`src/rtl/sort4_pkg.sv`:
```
// Shared types and helpers for the sorter output drain.
// Build option SORT4_DRAIN_DESC_EN: serialize quads in descending order (maxf first).
package sort4_pkg;

  localparam int SORT4_WIDTH = 32;
  localparam int SORT4_LAT   = 5;
  localparam int SORT4_DEPTH = 2;

  typedef logic [SORT4_WIDTH-1:0] word_t;

  typedef struct packed {
    word_t minf;
    word_t medl;
    word_t medh;
    word_t maxf;
  } quad_t;

  typedef logic [1:0] widx_t;

  // Maps a serializer position to a quad field; position 3 always carries out_last.
  function automatic word_t word_at(input quad_t q, input widx_t idx);
    word_t w;
`ifdef SORT4_DRAIN_DESC_EN
    case (idx)
      2'd0:    w = q.maxf;
      2'd1:    w = q.medh;
      2'd2:    w = q.medl;
      default: w = q.minf;
    endcase
`else
    case (idx)
      2'd0:    w = q.minf;
      2'd1:    w = q.medl;
      2'd2:    w = q.medh;
      default: w = q.maxf;
    endcase
`endif
    return w;
  endfunction

endpackage

```
`src/rtl/sort4_quad_fifo.sv`:
```
// DEPTH-entry quad FIFO; exposes the head and the entry behind it so the
// serializer can roll straight into the next quad on a pop.
module sort4_quad_fifo
  import sort4_pkg::*;
#(
  parameter int DEPTH = SORT4_DEPTH
) (
  input  logic  clk,
  input  logic  rst_n,
  input  logic  i_push,
  input  quad_t i_wdata,
  input  logic  i_pop,
  output quad_t o_head,
  output quad_t o_next,
  output logic  o_empty,
  output logic  o_has_next,
  output logic  o_full
);

  localparam int AW = $clog2(DEPTH);
  localparam int CW = AW + 1;
  localparam logic [CW-1:0] FULL_CNT = CW'(DEPTH);

  quad_t           r_mem [DEPTH];
  logic [AW-1:0]   r_wr_ptr;
  logic [AW-1:0]   r_rd_ptr;
  logic [CW-1:0]   r_count;
  logic [CW-1:0]   w_count_nxt;
  logic            r_full;

  always_comb begin
    w_count_nxt = r_count;
    case ({i_push, i_pop})
      2'b10:   w_count_nxt = r_count + CW'(1);
      2'b01:   w_count_nxt = r_count - CW'(1);
      default: w_count_nxt = r_count;
    endcase
  end

  always_ff @(posedge clk or negedge rst_n) begin
    if (!rst_n) begin
      r_wr_ptr <= '0;
      r_rd_ptr <= '0;
      r_count  <= '0;
      r_full   <= 1'b0;
    end else begin
      if (i_push) r_wr_ptr <= r_wr_ptr + AW'(1);
      if (i_pop)  r_rd_ptr <= r_rd_ptr + AW'(1);
      r_count <= w_count_nxt;
      r_full  <= (w_count_nxt == FULL_CNT);
    end
  end

  // NOTE: storage has no reset; the pointers alone decide which entries are live,
  // and leaving the array unreset lets it map onto plain RAM/regfile cells.
  always_ff @(posedge clk) begin
    if (i_push) r_mem[r_wr_ptr] <= i_wdata;
  end

  assign o_head     = r_mem[r_rd_ptr];
  assign o_next     = r_mem[r_rd_ptr + AW'(1)];
  assign o_empty    = (r_count == '0);
  assign o_has_next = (r_count >= CW'(2));
  assign o_full     = r_full;

endmodule

```
`src/rtl/sort4_drain.sv`:
```
// Sorter output collector: tag line marks valid quads, a quad FIFO absorbs them,
// and a registered serializer streams one word per cycle on valid/ready.
module sort4_drain
  import sort4_pkg::*;
#(
  parameter int width = SORT4_WIDTH,
  parameter int LAT   = SORT4_LAT,
  parameter int DEPTH = SORT4_DEPTH
) (
  input  logic             clk,
  input  logic             rst,
  input  logic             in_valid,
  input  logic [width-1:0] maxf,
  input  logic [width-1:0] medh,
  input  logic [width-1:0] medl,
  input  logic [width-1:0] minf,
  output logic [width-1:0] out_data,
  output logic             out_valid,
  input  logic             out_ready,
  output logic             out_last,
  output logic             full,
  output logic             drop,
  output logic [7:0]       drop_cnt
);

  logic [LAT-1:0]   r_tag;
  logic             r_out_valid;
  logic             r_out_last;
  logic [width-1:0] r_out_data;
  widx_t            r_idx;
  logic             r_drop;
  logic [7:0]       r_drop_cnt;

  logic             w_capture;
  logic             w_xfer;
  logic             w_pop;
  logic             w_push;
  logic             w_drop;
  quad_t            w_cap_quad;
  quad_t            w_head;
  quad_t            w_next;
  logic             w_empty;
  logic             w_has_next;
  logic             w_full;

  logic             w_valid_nxt;
  logic             w_last_nxt;
  logic [width-1:0] w_data_nxt;
  widx_t            w_idx_nxt;

  generate
    if (LAT == 1) begin : g_tag_short
      always_ff @(posedge clk or negedge rst) begin
        if (!rst) r_tag <= '0;
        else      r_tag <= in_valid;
      end
    end else begin : g_tag_long
      always_ff @(posedge clk or negedge rst) begin
        if (!rst) r_tag <= '0;
        else      r_tag <= {r_tag[LAT-2:0], in_valid};
      end
    end
  endgenerate

  assign w_capture  = r_tag[LAT-1];
  assign w_cap_quad = {minf, medl, medh, maxf};
  assign w_xfer     = r_out_valid & out_ready;
  assign w_pop      = w_xfer & (r_idx == 2'd3);
  // A pop in the same cycle frees the slot the capture needs.
  assign w_push     = w_capture & (~w_full | w_pop);
  assign w_drop     = w_capture & w_full & ~w_pop;

  sort4_quad_fifo #(.DEPTH(DEPTH)) u_fifo (
    .clk        (clk),
    .rst_n      (rst),
    .i_push     (w_push),
    .i_wdata    (w_cap_quad),
    .i_pop      (w_pop),
    .o_head     (w_head),
    .o_next     (w_next),
    .o_empty    (w_empty),
    .o_has_next (w_has_next),
    .o_full     (w_full)
  );

  // NOTE: every always_comb output gets a default first so no path leaves it
  // unassigned, which would otherwise infer a latch.
  always_comb begin
    w_valid_nxt = r_out_valid;
    w_last_nxt  = r_out_last;
    w_data_nxt  = r_out_data;
    w_idx_nxt   = r_idx;
    if (!r_out_valid || out_ready) begin
      w_valid_nxt = 1'b0;
      w_idx_nxt   = '0;
      if (w_pop) begin
        // Roll straight into the following quad so back-to-back quads have no bubble.
        if (w_has_next) begin
          w_valid_nxt = 1'b1;
          w_data_nxt  = word_at(w_next, 2'd0);
        end
      end else if (w_xfer) begin
        w_valid_nxt = 1'b1;
        w_idx_nxt   = widx_t'(r_idx + 2'd1);
        w_data_nxt  = word_at(w_head, widx_t'(r_idx + 2'd1));
      end else if (!w_empty) begin
        w_valid_nxt = 1'b1;
        w_data_nxt  = word_at(w_head, 2'd0);
      end
      w_last_nxt = w_valid_nxt && (w_idx_nxt == 2'd3);
    end
  end

  // NOTE: sequential state uses non-blocking assignments so every flop samples
  // pre-edge values regardless of statement order.
  always_ff @(posedge clk or negedge rst) begin
    if (!rst) begin
      r_out_valid <= 1'b0;
      r_out_last  <= 1'b0;
      r_out_data  <= '0;
      r_idx       <= '0;
      r_drop      <= 1'b0;
      r_drop_cnt  <= '0;
    end else begin
      r_out_valid <= w_valid_nxt;
      r_out_last  <= w_last_nxt;
      r_out_data  <= w_data_nxt;
      r_idx       <= w_idx_nxt;
      r_drop      <= w_drop;
      if (w_drop && (r_drop_cnt != 8'hFF)) r_drop_cnt <= r_drop_cnt + 8'd1;
    end
  end

  assign out_valid = r_out_valid;
  assign out_last  = r_out_last;
  assign out_data  = r_out_data;
  assign full      = w_full;
  assign drop      = r_drop;
  assign drop_cnt  = r_drop_cnt;

endmodule

```
`config.mk`:
```
export PLATFORM = ihp-sg13g2
export DESIGN_NAME = sort4_drain
export DESIGN_NICKNAME = d
export VERILOG_FILES = /design/src/rtl/sort4_pkg.sv /design/src/rtl/sort4_quad_fifo.sv /design/src/rtl/sort4_drain.sv
export SDC_FILE = /design/constraint.sdc
export NUM_CORES = 1
export LEC_CHECK = 0
export ABC_CLOCK_PERIOD_IN_PS = 4200
export BUFFER_PORTS_ARGS = -buffer_cell sg13g2_buf_4
export CAP_MARGIN = 20
export CELL_PAD_IN_SITES_DETAIL_PLACEMENT = 1
export CELL_PAD_IN_SITES_GLOBAL_PLACEMENT = 2
export CORE_ASPECT_RATIO = 1.5
export CORE_MARGIN = 25
export CORE_UTILIZATION = 25
export DETAILED_ROUTE_END_ITERATION = 16
export PLACE_DENSITY_LB_ADDON = 0.1
export SETUP_SLACK_MARGIN = 0.5
export SKIP_CTS_REPAIR_TIMING = 1
export SYNTH_ARGS = -nofsm -noshare
export SYNTH_HDL_FRONTEND = slang
export SYNTH_HIERARCHICAL = 1
export SYNTH_SLANG_ARGS = --single-unit
```
`constraint.sdc`:
```
create_clock -name clk -period 4.2 [get_ports clk]
set_input_delay 0.21 -clock clk [delete_from_list [all_inputs] [get_ports clk]]
set_output_delay 0.21 -clock clk [all_outputs]
set_load 0.02 [all_outputs]
```
==> flow_results.org, run 1 <==
** Critical path
- Chain of cells forming the critical path :: and4_1 -> nor2_1 -> nor2_1 -> nor2b_2 -> buf_1 -> buf_1 -> buf_1 -> mux2_1
- Register-to-register setup slack :: about 1900 ps
- The cell family contributing the most delay on the critical path is simple AND/OR/NAND/NOR gates.
- The worst setup path is launched from a flop.
- On the worst path, the slowest cell contributes a delay of 360 ps.
- The worst setup path is of the reg -> reg kind.
- Most repeated library cell on the critical path :: buf_1
- Worst Path Max Fanout :: 8
- Arrival time of data at the critical path endpoint :: around 2500 ps
- STA classifies the critical path endpoint as a flop.
- Slowest library cell on the worst path :: nor2b_2
- At the worst endpoint, the required time is between 4000 and 5000 ps.
- The critical path contains buffers and inverters numbering 3 combined.

** Clock tree
- Clock-pin slew was measured on the worst setup and hold paths at about 30 ps.
- Clock latency reported for the late side of the worst-skew pair :: around 280 ps
- The number of clock buffers added by TritonCTS is 48.
- Maximum clock insertion buffer count :: 3
- The root buffer cell chosen for the clock tree is buf_16.
- Total clock sinks :: around 310
- CTS tree :: done
- Number of H-tree levels :: 3

** Place
- At the end of routability-driven placement, the weighted congestion stood at 0.525.
- In this run the cell area measured after placement is 31500 um^2.
- Summed over all nets, the half-perimeter wirelength after detailed placement is 54300 um.
- Place WS :: 1790 ps
- Input and output buffers added on the ports amount to 175.
- Number of cells after detailed placement :: approximately 1600

** Hold path
- Hold WC Path Type :: in -> reg

** Final layout
- At the end of the flow the core is filled with cells to 0.307.
- Compared with the post-synthesis result, the final layout area differs by 21.0%.
- After routing the design area is 33700 um^2.
- Net count of the finished layout :: between 1500 and 2000
- Ratio of cells with drive above 1 in the final layout :: 0.141
- The number of antenna diodes in the final layout is 0.
- Non-filler cells, final :: 1621

** GRT
- Maximum number of pins on one net before global-route repair :: 9
- GR Overflow Total :: 0
- The first global-routing pass estimated around 95000 um of wire.
- GR Util All Layers :: 0.0600
- The initial antenna violation count came to 0.
- The via count of the first global-routing pass was about 11000.

** Floorplan
- Die area :: 148000 um^2
- The die is approximately 320 um wide.
- Core box area :: between 100000 and 150000 um^2
- # rows :: 107
- The initial utilization of the core area, before any placement, comes to 0.253.
- Die H :: ~460 um
- Well Taps :: 0
- # IOs :: approximately 180

** Routing
- Routed via count divided by cell count :: roughly 5.6
- The routed design uses ~160 um of Metal4 wire.
- Across all layers, the routed design uses ~9000 vias.
- Routed wire per std cell :: about 41 um
- The highest metal layer carrying signal wires in the routed design is Metal5.
- In the detailed route, the total length drawn on Metal3 is between 30000 and 40000 um.
- Antenna viol nets, final :: 0
- DRC violation total after the first TritonRoute iteration :: ~260
- The routed design has 67000 um of wire.
- Router iterations before antenna repair :: 4
- Residual DRC :: 0
- Total routed wire length on the Metal2 layer :: 35800 um

** STA
- Setup slack closes at 1910 ps.
- Number of max-fanout violations in the final report :: 0
- Fin. max-slew vios :: 0
- Count of final setup violators :: 0
- Final critical path time including I/O delays and setup :: 2290 ps
- Count of endpoints failing hold in the final timing report :: 0
- At the pin with the least slew margin, the transition time is approximately 330 ps.
- Measured against its own limit, the worst slew margin works out to 0.867.
- Setup Skew :: 5.53 ps
- Setup repair after global routing left no endpoint under its margin.
- Fin Setup TNS :: 0 ps
- Crit share post-route :: 0.545
- Max Fclk :: between 400 and 500 MHz

** Power
- Total power density per cell area :: about 400 nW/um^2
- VDD IR max :: 3270 uV
- Leakage power :: just under 5 uW

** Status
- Run status :: completed

** Logic synthesis
- During synthesis, Yosys emitted a total of 4 warnings.
- Cells after Synth :: 1107
- Mean instance size in the synthesized netlist :: between 20 and 30 um^2
- Cell area after synthesis :: 27900 um^2

** Job
- Max-cap violations in this run came to 0.
==> cell type report <==
cell class                      instances  area, um^2
Inverter                                7        38.1
Clock inverter                          1        5.44
Multi-Input combinational cell        703       11000
Tie cell                              256        1860
Timing Repair Buffer                  294        3410
Clock buffer                           49        2220
Sequential cell                       311       15200
Fill cell                            7474       76300
==> per-stage QoR <==
step                power [uW]  hold slack (ps)
global route             14100             34.2
finish                   13300              125
CTS                      13600            -50.1
floorplan                 9820              184
global placement         10800              187
detailed placement       10900              185
==> power breakdown <==
group	switching [uW]	internal [uW]	total [uW]
logic	1670	2440	4110
registers	576	6010	6590
clock network	934	1700	2640
==> layout by cell type, fill, tap and decap left out, drive strengths merged, types with 4 or more instances in the layout <==
cell type and n:
mux2 489, buf 342, dfrbpq 311, tiehi 256, nor2 35, o21ai 35, nand2b 30, a22oi 30
a21o 27, nand2 15, nand3 10, inv 8, xnor2 5, nor3 4
==> sequential cells by signal (all words and copies together) (netlist names), 2 cells and up <==
register / count
drop_cnt: 8
out_data: 32
r_idx: 2
r_tag: 5
u_fifo/r_count: 2
u_fifo/r_mem: 256
==> final timing paths <==
path,startpoint,endpoint,cells past startpoint
max,r_idx[1]$_DFFE_PN0P_,u_fifo/r_mem[0][3]$_DFFE_PP_,8
min,medh[5],u_fifo/r_mem[1][37]$_DFFE_PP_,2
max in group asynchronous,rst,out_data[24]$_DFFE_PN0P_,4
min in group asynchronous,rst,out_data[10]$_DFFE_PN0P_,1
min reg2reg,r_tag[2]$_DFF_PN0_,r_tag[3]$_DFF_PN0_,0
max reg2reg,r_idx[1]$_DFFE_PN0P_,u_fifo/r_mem[0][3]$_DFFE_PP_,8
==> routing by layer <==
layer | up-vias | GRT usage
Metal1 | 4999 | -
Metal2 | 4136 | 0.143
Metal3 | 12 | 0.100
Metal4 | 2 | 0
Metal5 | - | 0
Note: power is estimated with default switching activity, not from simulation.
==> run 2: changes to the inputs <==
- ABC_CLOCK_PERIOD_IN_PS: 4200 -> 2000
- clock period: 4.2 -> 2 ns (I/O delays scaled with it)
==> run 2 against run 1 <==
Against the previous run: combinational power rose by 120%; register-to-register slack got worse by 1300 ps; sequential power rose by 110%; critical endpoint is now out_data[4]$_DFFE_PN0P_.
==> flow_results.org, run 2 (synthesis gave the netlist of run 1 again) <==
** Status
- Run status :: completed

** Critical path
- The worst setup path is launched from a flop.
- Worst endpoint required time :: 2160 ps (-2200 ps)
- Arrival time of data at the critical path endpoint :: 1600 ps (-850 ps)
- Worst Path Max Fanout :: 8 (unchanged)
- Depth of the most critical reg-to-reg path :: 7 (-1)
- End of the worst register-to-register path :: out_data[4]$_DFFE_PN0P_
- The worst setup path is captured at a flop.
- Reg-to-reg critical path startpoint :: r_idx[0]$_DFFE_PN0P_
- The slack of the worst reg-to-reg path was 570 ps (-1340 ps).
- The critical path is of the reg -> reg type.

** Final layout
- The layout cell share with drive strength beyond 1 is 0.175 (+0.0341).
- Counting flops per register, the top entry is u_fifo/r_mem.
- The number of nets in the finished design is 1900 (+8.4%).
- The area of all placed cells without fillers was 36500 um^2 (+8.0%).
- The library cell used most frequently in the layout, excluding fill and tap cells, is mux2_1.
- In the layout the commonest cells are 489 x mux2_1, 308 x dfrbpq_1, 256 x tiehi.
- Area Growth Syn to Fin :: 30.7%
- The flip-flop count of the largest register, all copies and words added was 256 (unchanged).
- Fraction of the core area covered by cells at the end of the flow :: 0.331 (+0.0246)

** Floorplan
- The chip width is 323 um (unchanged).
- The area enclosed by the die boundary was 148000 um^2 (unchanged).
- The starting density of the core came to 0.253 (unchanged).
- The number of tap cells added at floorplan is 0 (unchanged).
- The core footprint was 110000 um^2 (unchanged).
- Die H :: 459 um (unchanged)
- The number of rows created at floorplan was 107 (unchanged).
- # IOs :: 176 (unchanged)

** Place
- Place WS :: 153 ps (-1630 ps)
- The number of input and output port buffers inserted was 175 (unchanged).
- Estimated wirelength of the detail-placed design :: 54400 um (+0.20%)
- Post-Place Cell Area :: 31800 um^2 (+0.93%)
- The placer's final routability congestion estimate came to 0.534 (+1.8%).

** GRT
- Number of antenna violations at the first check in global routing :: 9 (+9)
- Number of global-route vias before repair :: 10900 (+1.6%)
- The largest net degree at the start of global routing is 9 (unchanged).
- The total routing resource utilization after global routing came to 0.0598 (-0.000179).
- The global-route wire length before repair came to 94300 um (-0.78%).
- The overflow left after global routing is 0 (unchanged).

** STA
- Unrepaired setup endpoints after global routing :: true
- The accumulated negative setup slack is 0 ps (unchanged).
- Final critical path time including I/O delays and setup :: 1430 ps (-855 ps)
- Number of max-fanout violations in the final report :: 0 (unchanged)
- The worst path setup slack after routing was 565 ps (-1340 ps).
- The number of endpoints failing setup at the final stage was 0 (unchanged).
- Relative slew slack :: 0.881 (+0.0137)
- The maximum clock frequency came to 697 MHz (+60%).
- The slew at the pin with the worst max-slew slack was 298 ps (-34.4 ps).
- The final clock skew was 7.18 ps (+1.65 ps).
- Crit share post-route :: 0.717 (+0.172)
- The final-report max-slew violation count is 0 (unchanged).
- The number of hold violations in the final report was 0 (unchanged).

** Power
- The leakage power total is 4.78 uW (-2.3%).
- Total power density per cell area :: 785 nW/um^2 (+99%)
- Total chip power :: 28600 uW (+110%)
- The worst-case vdd ir drop was 7270 uV (+120%).

** Clock tree
- Number of H-tree levels :: 3 (unchanged)
- Clock buffers created by TritonCTS :: 48 (unchanged)
- The CTS sink count came to 311 (unchanged).
- Maximum clock insertion buffer count :: 3 (unchanged)
- TritonCTS built the clock tree.
- Clock latency reported for the late side of the worst-skew pair :: 280 ps (about the same)
- Clock transition at the registers of the reported paths :: 30 ps (about the same)
- Buffer cell driving the clock tree root :: buf_16

** Hold path
- The startpoint identified for the worst hold timing path is medh[25].
- The tightest min-delay check is of the in -> reg type.
- Cell count of the worst hold path :: 2 (unchanged)
- The worst hold path terminates at u_fifo/r_mem[1][57]$_DFFE_PP_.

** Routing
- DRC violation total after the first TritonRoute iteration :: 244 (-6.5%)
- Routed via count divided by cell count :: 5.53 (-2.1%)
- Antenna viol nets, final :: 0 (unchanged)
- The number of vias after detailed routing was 9787 (+7.0%).
- Router iterations before antenna repair :: 4 (unchanged)
- The final routed wire length divided by cell count is 38.2 um (-7.7%).
- The number of remaining DRC errors came to 0 (unchanged).
- Aggregate routed wire length :: 67600 um (+0.89%)

** Job
- The max-capacitance violation count came to 0 (unchanged).
## run 2: cell count changes in the layout (fill, tap and decap cells not counted), moves of 3 or more
cell,before,now
dfrbpq_2,0,3
buf_8,0,13
buf_4,175,197
nor2_2,0,3
dfrbpq_1,311,308
nor2_1,35,32
dlygate4sd3_1,1,129
buf_2,1,40
buf_1,117,62
antennanp,0,3
## run 2: layout make-up
class                   count  area [um^2]
clock inverters             1         5.44
fillers                  7327        73600
inverters                   7         38.1
flip-flops and latches    311        15200
multi-input cells         703        11000
diodes                      3         16.3
repair buffers            441         6090
tie cells                 256         1860
clock buffers              49         2220
## run 2: how the worst max path moves through the flow
stage                     startpoint                             end  cells past startpoint
2_1_floorplan  out_valid$_DFFE_PN0P_  u_fifo/r_mem[0][114]$_DFFE_PP_                     11
5_1_grt         r_idx[0]$_DFFE_PN0P_         out_data[8]$_DFFE_PN0P_                      7
3_3_place_gp    r_idx[1]$_DFFE_PN0P_         out_data[4]$_DFFE_PN0P_                      7
6_report        r_idx[0]$_DFFE_PN0P_         out_data[4]$_DFFE_PN0P_                      7
4_1_cts         r_idx[1]$_DFFE_PN0P_         out_data[4]$_DFFE_PN0P_                      7
3_5_place_dp    r_idx[1]$_DFFE_PN0P_         out_data[4]$_DFFE_PN0P_                      7
## run 2: through the flow
step	hold WS, ps	std cells
final	21.9	1771
after global routing	0.774	1769
after CTS	-154	1635
after detailed placement	186	1585
after global placement	185	1585
after floorplan	132	1362
## run 2: worst max-delay path, stage by stage, from the launching register on
cell      delay (ps)
dfrbpq_1         190
buf_1            190
buf_2            210
buf_2            160
buf_1            180
a21o_1           140
o21ai_1          110
mux2_1           130
## run 2: metal layers
metal / vias up / wire (um) / track usage
Metal5: - / 28 / 0
Metal4: 4 / 576 / 0
Metal3: 50 / 31600 / 0.102
Metal2: 4431 / 35300 / 0.140
Metal1: 5302 / - / -
## run 2: report_power, final
| group | internal (uW) | switching [uW] | total, uW |
|---|---|---|---|
| logic | 5610 | 3630 | 9240 |
| clock network | 3570 | 1950 | 5520 |
| registers | 12600 | 1210 | 13800 |
| total | 21800 | 6790 | 28600 |
==> run 3: changes to the inputs <==
- ABC_AREA: unset -> 1
- ABC_CLOCK_PERIOD_IN_PS: 2000 -> 1200
- clock period: 2 -> 1.2 ns (I/O delays scaled with it)
==> run 3 against run 2 <==
Against the previous run: the run now ends with negative hold slack, negative setup slack unresolved; worst setup slack got worse by 600 ps; maximum frequency rose by 17%; count of clock-buffer cells in the layout did not move; critical path type unchanged; global-route usage rose by 0.85 points; critical endpoint is now u_fifo/r_mem[0][78]$_DFFE_PP_.
==> flow_results.org, run 3 <==
** GRT
- The global-route wire length before repair was 117000 um (+24%).
- Number of global-route vias before repair :: 14900 (+37%)
- The initial antenna violation count was 0 (-9).
- The total routing resource utilization after global routing is 0.0682 (+0.00845).
- GR Overflow Total :: 0 (unchanged)
- Maximum number of pins on one net before global-route repair :: 9 (unchanged)

** Final layout
- The multi-input combinational cell area is 10500 um^2 (-4.0%).
- The post-layout utilization of the core was 0.363 (+0.0319).
- Number of fill cells :: 8275 (+13%)
- Largest register by flop count :: u_fifo/r_mem
- The number of nets in the finished design was 2903 (+53%).
- Area Growth Syn to Fin :: 44.4%
- The library cell used most frequently in the layout, excluding fill and tap cells, is nand2_1.
- The antenna diode count came to 0 (-3).
- Commonest cells after routing, fill and taps aside :: 379 x nand2_1, 336 x inv_1, 325 x o21ai_1
- Sequential cell area :: 15200 um^2 (about the same)
- Ratio of cells with drive above 1 in the final layout :: 0.230 (+0.0545)
- The flip-flop count of the largest register, all copies and words added came to 256 (unchanged).

** Power
- The leakage power total is 4.81 uW (+0.76%).
- The worst-case vdd ir drop is 20000 uV (+180%).
- The power density of the placed cells was 1240 nW/um^2 (+58%).

** STA
- The relative slew slack was 0.892 (+0.0115).
- Number of max-fanout violations in the final report :: 0 (unchanged)
- The slew at the pin with the worst max-slew slack is 270 ps (-28.7 ps).
- Final critical path time including I/O delays and setup :: 1230 ps (-203 ps)
- The number of endpoints failing setup at the final stage was 48 (+48).
- The final clock skew came to 7.22 ps (+0.0397 ps).
- The maximum clock frequency was 812 MHz (+17%).
- Count of endpoints failing hold in the final timing report :: 2 (+2)
- The part of the cycle the worst path needs was 1.03 (+0.309).
- Setup repair after global routing could not meet its margin everywhere.
- Worst Slack Setup Final :: -31.4 ps (-597 ps)
- The final worst hold slack came to -21.1 ps (-42.9 ps).
- Fin. max-slew vios :: 0 (unchanged)

** Logic synthesis
- Number of synthesis warnings :: 4 (unchanged)
- Cell area after synthesis :: 29600 um^2 (+6.1%)
- The synthesized area per cell is 15.0 um^2 (-41%).
- Cells after Synth :: 1977 (+79%)

** Routing
- Residual DRC :: 0 (unchanged)
- Total routed wire length on the Metal2 layer :: 48300 um (+37%)
- The detailed-routed wire length on Metal4 came to 439 um (-24%).
- Detailed-route via count :: 14000 (+43%)
- The number of DRC markers in iteration 0 was 521 (+110%).
- The final routed wire length divided by cell count was 29.7 um (-22%).
- The detail-routed via count per cell was 5.05 (-8.6%).
- The residual antenna-violating net count after detailed routing is 0 (unchanged).
- The routed length on Metal3 was 33700 um (+6.4%).
- Top metal layer carrying routed signals :: Metal4
- The total wire length came to 82400 um (+22%).
- The number of detailed-routing iterations run before antenna repair is 4 (unchanged).

** Clock tree
- Buffer cell driving the clock tree root :: buf_16
- Total clock sinks :: 311 (unchanged)
- CTS tree :: done
- Clock transition at the registers of the reported paths :: 30 ps (about the same)
- The number of H-tree levels was 3 (unchanged).
- Clock latency reported for the late side of the worst-skew pair :: 290 ps (about the same)
- Maximum clock insertion buffer count :: 3 (unchanged)
- The number of buffers inserted during clock tree synthesis was 48 (unchanged).

** Status
- Violated checks :: negative hold slack, negative setup slack
- Run status :: finished, violations left

** Floorplan
- # IOs :: 176 (unchanged)
- The starting density of the core came to 0.251 (-0.00184).
- Core box area :: 118000 um^2 (+6.8%)
- The number of tap cells added at floorplan was 0 (unchanged).
- The overall die height was 471 um (+2.7%).
- The area enclosed by the die boundary is 156000 um^2 (+5.3%).
- # rows :: 111 (+3.7%)
- The chip width came to 331 um (+2.5%).

** Critical path
- Worst Path Max Fanout :: 8 (unchanged)
- The required arrival time at the worst endpoint was 1350 ps (-810 ps).
- Arrival time of data at the critical path endpoint :: 1380 ps (-220 ps)
- By startpoint and endpoint, the worst setup path is classified as reg -> reg.
- Kind of start point of the critical path :: flop
- The worst setup path is captured at a flop.

** Place
- Gpl congestion :: 0.499 (-6.7%)
- Port buffer count :: 175 (unchanged)
- The half-perimeter wire length of the detailed placement result is 68200 um (+25%).

** Hold path
- Hold WC Path Type :: in -> reg

** Job
- The max-capacitance violation count came to 0 (unchanged).
## run 3: cell types whose count changed in the layout (fill, tap and decap cells not counted), moves of 42 or more
cell	before	now
o21ai_1	35	325
a21oi_2	0	42
nand2_2	2	94
buf_1	62	114
buf_16	49	122
nor2_1	32	136
buf_8	13	75
mux2_1	489	0
inv_1	8	336
a21oi_1	3	94
nand2_1	13	379
## run 3: layout make-up
cell class / count / area share
flip-flops and latches: 311 / 0.357
repair buffers: 616 / 0.257
multi-input cells: 1199 / 0.247
clock buffers: 49 / 0.0520
inverters: 339 / 0.0436
tie cells: 256 / 0.0435
clock inverters: 1 / 0.000127
## run 3: routing by layer
layer,GRT usage,up-vias
Metal1,-,7761
Metal2,0.176,6189
Metal4,0.000648,0
Metal5,0,-
Metal3,0.103,45
## run 3: final timing paths
check / startpoint / to / slack [ps] / cells after the start
max: r_idx[1]$_DFFE_PN0P_ / u_fifo/r_mem[0][78]$_DFFE_PP_ / -30 / 10
min: maxf[20] / u_fifo/r_mem[1][20]$_DFFE_PP_ / -20 / 3
max reg2reg: r_idx[1]$_DFFE_PN0P_ / u_fifo/r_mem[0][78]$_DFFE_PP_ / -30 / 10
min reg2reg: r_tag[2]$_DFF_PN0_ / r_tag[3]$_DFF_PN0_ / 190 / 0
max in group asynchronous: rst / drop$_DFF_PN0_ / 760 / 2
min in group asynchronous: rst / out_data[12]$_DFFE_PN0P_ / 90 / 2
## run 3: power by group
part / internal [uW] / switching [uW]
registers: 20700 / 2000
logic: 10700 / 10300
clock network: 5950 / 3340
## run 3: metrics by stage
step           setup TNS [ps]  setup WS [ps]  instances  instance area, um^2  power [uW]
2_1_floorplan               0           90.3       2232                32100       33600
3_3_place_gp            -4360           -167       2558                35000       39600
3_5_place_dp           -10000           -255       2561                35000       39800
4_1_cts                -11660           -267       2611                37200       49300
5_1_grt                -13390           -130       2771                42700       56500
6_report                 -441          -31.4       2771                42700       53100
## run 3: worst max-delay path: stages (launching register included)
cell	delay [ps]
dfrbpq_2	190
nand2_2	60
nor2_2	90
inv_4	40
a21oi_2	110
nand2b_2	140
buf_8	130
buf_2	90
buf_8	80
buf_2	80
o21ai_1	90
